**src/rtl/mem_arbiter_pkg.sv**
```systemverilog
// Shared types and constants for the single-port RAM arbiter between the
// instruction-fetch and data-memory paths.
package mem_arbiter_pkg;

  localparam int unsigned WORD_W = 32;
  localparam int unsigned DEF_MAX_DSTREAK = 4;

  typedef logic [WORD_W-1:0] word_t;

  typedef enum logic [1:0] {
    IDLE  = 2'd0,
    IBUSY = 2'd1,
    DBUSY = 2'd2
  } arb_state_t;

  // Bits needed to hold 0..max_count; never narrower than one bit.
  function automatic int unsigned streak_width(input int unsigned max_count);
    return (max_count < 1) ? 1 : $clog2(max_count + 1);
  endfunction

endpackage

```
**src/rtl/mem_arbiter_streak.sv**
```systemverilog
// Saturating counter of consecutive data grants taken while a fetch waits.
// Clear wins over increment; at_max flags the saturation value.
module mem_arbiter_streak
  import mem_arbiter_pkg::*;
#(
  parameter int unsigned MAX_COUNT = DEF_MAX_DSTREAK
) (
  input  logic CLK,
  input  logic nRST,
  input  logic clr,
  input  logic inc,
  output logic at_max
);

  localparam int unsigned CW = streak_width(MAX_COUNT);
  localparam logic [CW-1:0] CMAX = CW'(MAX_COUNT);

  logic [CW-1:0] count;

  always_ff @(posedge CLK or negedge nRST) begin
    if (!nRST) begin
      count <= '0;
    end else if (clr) begin
      count <= '0;
    end else if (inc && (count != CMAX)) begin
      count <= count + 1'b1;
    end
  end

  assign at_max = (count == CMAX);

endmodule

```
**src/rtl/mem_arbiter.sv**
```systemverilog
// Arbitrates the single RAM port between fetch and data accesses. Data wins by
// default; after MAX_DSTREAK data grants with a fetch pending, fetch is granted.
module mem_arbiter
  import mem_arbiter_pkg::*;
#(
  parameter int unsigned MAX_DSTREAK = DEF_MAX_DSTREAK,
  parameter int unsigned ADDR_W      = WORD_W
) (
  input  logic              CLK,
  input  logic              nRST,
  // instruction fetch side
  input  logic              iREN,
  input  logic [ADDR_W-1:0] iaddr,
  output logic [ADDR_W-1:0] iload,
  output logic              iwait,
  // data memory side
  input  logic              dREN,
  input  logic              dWEN,
  input  logic [ADDR_W-1:0] daddr,
  input  logic [ADDR_W-1:0] dstore,
  output logic [ADDR_W-1:0] dload,
  output logic              dwait,
  // RAM side
  output logic              ramREN,
  output logic              ramWEN,
  output logic [ADDR_W-1:0] ramaddr,
  output logic [ADDR_W-1:0] ramstore,
  input  logic [ADDR_W-1:0] ramload,
  input  logic              ramready,
  output logic              busy
);

  arb_state_t state;
  arb_state_t next_state;

  logic dreq;
  logic streak_clr;
  logic streak_inc;
  logic streak_max;
  logic ibusy;
  logic dbusy;
  logic idone;
  logic ddone;

  assign dreq = dREN | dWEN;

  mem_arbiter_streak #(
    .MAX_COUNT (MAX_DSTREAK)
  ) u_streak (
    .CLK    (CLK),
    .nRST   (nRST),
    .clr    (streak_clr),
    .inc    (streak_inc),
    .at_max (streak_max)
  );

  // Grant decision in IDLE; busy states leave on completion or when the owner
  // drops its request (abort leaves the streak untouched).
  always_comb begin
    next_state = state;
    streak_clr = 1'b0;
    streak_inc = 1'b0;
    unique case (state)
      IDLE: begin
        if (dreq && !(iREN && streak_max)) begin
          next_state = DBUSY;
          streak_inc = iREN;
          streak_clr = ~iREN;
        end else if (iREN) begin
          next_state = IBUSY;
          streak_clr = 1'b1;
        end
      end
      IBUSY: begin
        if (ramready || !iREN) begin
          next_state = IDLE;
        end
      end
      DBUSY: begin
        if (ramready || !dreq) begin
          next_state = IDLE;
        end
      end
      default: begin
        next_state = IDLE;
      end
    endcase
  end

  always_ff @(posedge CLK or negedge nRST) begin
    if (!nRST) begin
      state <= IDLE;
      busy  <= 1'b0;
    end else begin
      state <= next_state;
      busy  <= (next_state != IDLE);
    end
  end

  assign ibusy = (state == IBUSY);
  assign dbusy = (state == DBUSY);
  assign idone = ibusy & ramready;
  assign ddone = dbusy & ramready;

  assign iwait = iREN & ~idone;
  assign dwait = dreq & ~ddone;
  assign iload = idone ? ramload : '0;
  assign dload = ddone ? ramload : '0;

  // RAM drive follows the live requester inputs so address changes pass through.
  assign ramREN   = ibusy | (dbusy & dREN & ~dWEN);
  assign ramWEN   = dbusy & dWEN;
  assign ramaddr  = ibusy ? iaddr : (dbusy ? daddr : '0);
  assign ramstore = dbusy ? dstore : '0;

endmodule
```
**config.mk**
```make
export PLATFORM = ihp-sg13g2
export DESIGN_NAME = mem_arbiter
export DESIGN_NICKNAME = d
export VERILOG_FILES = /design/src/rtl/mem_arbiter_pkg.sv /design/src/rtl/mem_arbiter_streak.sv /design/src/rtl/mem_arbiter.sv
export SDC_FILE = /design/constraint.sdc
export NUM_CORES = 1
export LEC_CHECK = 0
export BUFFER_PORTS_ARGS = -buffer_cell sg13g2_buf_2
export CAP_MARGIN = 20
export CORE_MARGIN = 25
export CORE_UTILIZATION = 32
export CTS_CLUSTER_SIZE = 7
export DETAILED_ROUTE_END_ITERATION = 6
export PLACE_DENSITY_LB_ADDON = 0.15
export SETUP_SLACK_MARGIN = 0.15
export SYNTH_ARGS = -nofsm -noshare
export SYNTH_HDL_FRONTEND = slang
export SYNTH_HIERARCHICAL = 1
export SYNTH_SLANG_ARGS = --single-unit
```
**constraint.sdc**
```tcl
create_clock -name CLK -period 2.3 [get_ports CLK]
set_input_delay 0 -clock CLK [delete_from_list [all_inputs] [get_ports CLK]]
set_output_delay 0 -clock CLK [all_outputs]
set_load 0.02 [all_outputs]
```
==> reports/results.tsv, run 1 <==
metric	value	unit
post_cts.repair.setup_buffers	0	
clockBufferDepth	2	
grt_pass1_wl	19160	um
dp_hpwl	13580	um
slowest_delay	0.25	ns
syn-num-nets	355	
seq_area_frac_synth	12.76	%
gp_congestion	0.7054	
fin_cells	494	
power	704.6	uW
clock_skew	0.004789	ns
tap-cell-count	0	
drc_errors	0	
synthTopCellsByArea	and2_1, a22oi_1, dfrbpq_1	
cts_root_buf	buf_4	
slew_headroom	88.05	%
setup.worst_path.end_class	primary output	
postCtsHoldBufs	0	
clk_latency	0.16	ns
num_antenna_cells	0	
numCtsBuffers	3	
crit_type	flip-flop to primary output	
core_area	6985	um^2
pre_cts_ws	0.9254	ns
report.final.slew_viol_count	0	
holdPathStages	2	
multi_input_area	1559	um^2
cp.arrival	1.57	ns
critPathRequiredTime	2.30	ns
avgSynthCellArea	10.43	um^2
synth_top_cells_by_count	and2_1, inv_1, a22oi_1	
setup_ws	0.7280	ns
grtUsageTotal	10.31	%
holdCritPathClass	primary input to flip-flop	
place_inst	491	
drt_iter0_drc	151	
grt_remaining_overflow	0	
crit_slowest_cell	dfrbpq_1	
fin_crit_sh	68.35	%
fin_crit	1.572	ns
io_buffer_count	266	
cp_top_family	buffers and inverters	
clkSinkCount	6	
start_kind	flip-flop	
io_pins	267	
antenna_found_initial	0	
finalSetupViolations	0	
syn_to_final_growth	102.3	%
fin_nets	630	
crit_chain	nor2b_2 > buf_1 > buf_1 > buf_1 > buf_1 > buf_1 > and2_1 > buf_2	
rr_worst_depth	5	
p_leak	179.8	nW
peakVddDrop	1271	uV
path_clk_slew	0.03	ns
htreeDepth	1	
yosys.cell_count.top_type	and2_1	
synth_area	2304	um^2
path_buf_inv	6	
path_common_cell	buf_1	
cts.repair.resized	0	
syn_inst	221	
rows	22	
drv_fanout	0	
grt_max_degree	9	
powerDensity	151.2	nW/um^2
max_freq	636.1	MHz
outcome	completed	
worstMarginPinSlew	0.2996	ns
cap_violations	0	
rsz0062_at_grt	false	
hold_violations	0	
n_fill_cell	414	
synth_cell_types	22	
die-area	18190	um^2
drive_above_1_share	54.86	%
cp.depth	8	
routedWlPerCell	29.99	um
fp.dieW	134.9	um
synth_seq_cells	6	
ys.warnings.count	4	
setup-tns-final	0	ns
netlist.area_leader.share	39.00	%
totalWireLength	14810	um
viasPerCell	4.672	
dr.pass1.iters	4	
synth_ff_type	dfrbpq_1	
synth_top_cell_by_area	and2_1	
grt_pass1_vias	2291	
vias	2308	
antenna_left	0	
regArea	293.9	um^2
cts_tree	done	
cp_max_fo	8	
start_util	32.99	%
die_height	134.9	um
==> area by class of cell <==
type,count,area share (%)
clock buffer,3,0.9342
multi-input combinational,162,33.44
sequential,6,6.306
timing repair buffer,289,55.35
inverter,34,3.970
==> layer usage <==
metal | part of all wire, % | wire (um) | up-vias | global-route usage [%]
Metal1 | - | - | 1248 | -
Metal3 | 49 | 7326 | 20 | 18.26
Metal5 | 0 | 0 | - | 0
Metal4 | 0.98 | 145 | 0 | 0
Metal2 | 50 | 7342 | 1040 | 23.50
==> registers in the layout, indices dropped and copies added, names as in the netlist <==
register	count
state	2
busy	1
u_streak/count	3
==> final timing paths <==
path | from | endpoint | slack [ns]
min in group asynchronous | nRST | busy | 0.07
min reg2reg | u_streak/count[2] | u_streak/count[2] | 0.34
max in group asynchronous | nRST | u_streak/count[0] | 2.21
max | state[1] | ramstore[22] | 0.73
min | iREN | state[1] | 0.02
max reg2reg | state[0] | u_streak/count[2] | 1.24
==> cell usage in the layout (no fill, tap or decap) <==
cell / n
buf_1: 23
nand3_1: 1
nand2_1: 1
a221oi_1: 2
inv_1: 34
buf_4: 3
xor2_1: 2
and2_1: 99
nand2b_1: 3
a21oi_1: 1
nand3b_1: 1
nor4_1: 1
nor2b_2: 2
or3_1: 1
nor2b_1: 1
a22oi_1: 33
a21o_1: 2
buf_2: 266
nor3_1: 3
or2_1: 1
nor2_1: 8
dfrbpq_1: 6
==> report_power, final <==
part	internal [mW]	switching [mW]
sequential	0.159	0.00884
clock	0.0475	0.0277
combinational	0.210	0.251
total	0.416	0.288
==> per-stage QoR <==
stage / hold slack (ns) / instance area [um^2] / util [%]
5_1_grt: 0.02037 / 4661 / 66.73
3_5_place_dp: 0.1793 / 4618 / 66.10
6_report: 0.02056 / 4661 / 66.73
3_3_place_gp: 0.1813 / 4618 / 66.10
2_1_floorplan: 0.08287 / 2304 / -
4_1_cts: 0.01870 / 4661 / 66.73
==> worst reg2reg max path, stage delays in order (launching register included) <==
cell and delay, ns:
dfrbpq_1 0.24, or2_1 0.16, nor3_1 0.22, nand3_1 0.14, xor2_1 0.12, nor2_1 0.05
==> logic make-up (layout without fill, tap and decap cells) <==
| family | after synthesis | after routing | share of synthesized area (%) |
|---|---|---|---|
| AND/OR/NAND/NOR | 122 | 122 | 48.06 |
| flip-flops | 6 | 6 | 12.76 |
| AO/OA/AOI/OAI | 38 | 38 | 18.30 |
| XOR/XNOR | 2 | 2 | 1.261 |
| buffers and inverters | 53 | 326 | 19.62 |
No activity file was read; power rests on OpenSTA's default activity.
==> run 2: changes to the inputs <==
- ABC_AREA: not set -> 1
- CORE_UTILIZATION: 32 -> 31
- clock period: 2.3 -> 1.5 ns (I/O delays scaled with it)
==> run 2 against run 1 <==
Effect of this change:
- worst setup slack worse by 0.45 ns
- worst hold slack better by 0.044 ns
- critical path depth down 1
- non-clock buffer count down 1
- power rose to 3.1 times the previous value
- die area up 7.0%
- sequential power up 96%
- global-route usage down 0.20 points
- via count up 13%
- utilization down 2.6 points
- critical endpoint is now dload[10]
==> reports/results.tsv, run 2 <==
metric	value	unit	change
synth.area.mux_share	0	%	unchanged
synthTopCellsByArea	nor2_1, inv_1, nor2b_1		
grt_pass1_vias	2487		+8.6%
synth_area	2484	um^2	+7.8%
antenna_left	0		unchanged
crit-reg2reg-launch	u_streak/count[0]		
synth_ff_type	dfrbpq_1		
report.final.slew_viol_count	0		unchanged
totalWireLength	15440	um	+4.2%
powerDensity	447.7	nW/um^2	+200%
postCtsHoldBufs	0		unchanged
peakVddDrop	5891	uV	+360%
crit_chain	nand2_2 > nor2_1 > inv_1 > buf_1 > buf_1 > nor2_1 > buf_2		
fin_crit	1.223	ns	
outcome	completed		
htreeDepth	1		unchanged
die-area	19460	um^2	+7.0%
tap-cell-count	0		unchanged
syn-num-nets	432		+22%
numCtsBuffers	3		unchanged
grtUsageTotal	10.11	%	-0.20 points
start_kind	flip-flop		
syn_to_final_growth	99.42	%	
synth-xor-area-share	0	%	-1.3 points
rr_worst_depth	8		+3
drc_errors	0		unchanged
synth_top_cell_by_area	nor2_1		
post_cts.repair.setup_buffers	0		unchanged
num_antenna_cells	0		unchanged
worstMarginPinSlew	0.1791	ns	-0.1205 ns
place_inst	570		+16%
cts_root_buf	buf_4		
syn_inst	298		+35%
holdCritPathClass	primary input to async pin		
fin_cells	573		+16%
core_area	7720	um^2	+11%
top_regs	u_streak/count (3), state (2), busy (1)		
largest_register_ffs	3		unchanged
critPathRequiredTime	1.50	ns	-0.80 ns
layout_commonest_cell	buf_2		
grt_remaining_overflow	0		unchanged
start_util	32.17	%	-0.81 points
dr.pass1.iters	4		unchanged
avgSynthCellArea	8.335	um^2	-20%
finalSetupViolations	0		unchanged
setup-tns-final	0	ns	unchanged
vias	2605		+13%
gp_congestion	0.6444		-8.6%
synth_seq_cells	6		unchanged
hold_violations	0		unchanged
path_clk_slew	0.03	ns	about the same
seq_area_frac_synth	11.83	%	-0.93 points
cts_tree	done		
fp.dieW	139.5	um	+3.5%
synth_cell_types	17		-23%
antenna_found_initial	0		unchanged
clockBufferDepth	2		unchanged
rows	23		+4.5%
grt_max_degree	9		unchanged
cts.repair.resized	0		unchanged
grt_pass1_wl	20870	um	+8.9%
routedWlPerCell	26.95	um	-10%
p_leak	203.2	nW	+13%
startpoint	state[1]		
viasPerCell	4.546		-2.7%
holdWs	0.06491	ns	+0.04435 ns
synth-simple-area-share	52.45	%	+4.4 points
fin_crit_sh	81.54	%	
utilization	64.16	%	-2.6 points
drv_fanout	0		unchanged
synth_comb_area_leader	simple AND/OR/NAND/NOR gates		
clock_skew	0.0009608	ns	-0.003828 ns
crit_type	flip-flop to primary output		
cp.arrival	1.22	ns	-0.35 ns
synth_compound_area_share	12.78	%	-5.5 points
mostFrequentLayoutCells	buf_2, nor2_1, inv_1		
synth_top_cells_by_count	inv_1, nor2_1, nand2_1		
top_register	u_streak/count		
fin_nets	709		+13%
setup_ws	0.2770	ns	-0.4510 ns
rsz0062_at_grt	false		
cap_violations	0		unchanged
max_freq	817.6	MHz	
dp_hpwl	14410	um	+6.1%
netlist.area_leader.share	21.91	%	-17 points
io_buffer_count	266		unchanged
power	2.218	mW	+210%
drive_above_1_share	48.87	%	-6.0 points
ys.warnings.count	4		unchanged
pre_cts_ws	0.4485	ns	-0.4769 ns
slew_headroom	92.86	%	+4.8 points
die_height	139.5	um	+3.5%
placed_cell_area	4910	um^2	+6.3%
drt_iter0_drc	160		+6.0%
clkSinkCount	6		unchanged
clk_latency	0.15	ns	about the same
fin_area	4953	um^2	+6.3%
crit_slowest_cell	dfrbpq_1		
cp_max_fo	8		unchanged
slowest_delay	0.21	ns	-0.04 ns
setup.worst_path.end_class	primary output		
io_pins	267		unchanged
[run 2: cell type report]
type | instances | area [um^2]
clock buffer | 3 | 43.55
fill | 471 | 2767
timing repair buffer | 288 | 2573
inverter | 77 | 422.8
sequential | 6 | 293.9
multi-input combinational | 199 | 1620
[run 2: cell families after synthesis]
group           count (synthesis)
simple gates                  164
buf+inv                        93
compound gates                 35
flops                           6
[run 2: worst paths after layout]
kind | to | slack [ns]
worst min-delay path | state[0] | 0.06
worst min register to register | u_streak/count[1] | 0.33
min in group CLK | state[1] | 0.11
max in group asynchronous | u_streak/count[2] | 1.41
worst max-delay path | dload[10] | 0.28
worst max register to register | u_streak/count[2] | 0.50
[run 2: metal layers]
metal	routed length [um]	up-vias	global-route usage [%]
Metal1	-	1402	-
Metal2	8311	1158	25.56
Metal3	6704	45	15.94
Metal4	427	0	0
Metal5	0	-	0
[run 2: power by group]
part           switching [mW]  internal [mW]
clock                  0.0325         0.0726
combinational            1.13          0.653
sequential             0.0318          0.298
total                    1.19           1.02
[run 2: critical path: cells and delay by family, from the launching register on]
family,cells,cell delay [ns]
DFF,1,0.21
buffers and inverters,4,0.53
and+or+nand+nor,3,0.33
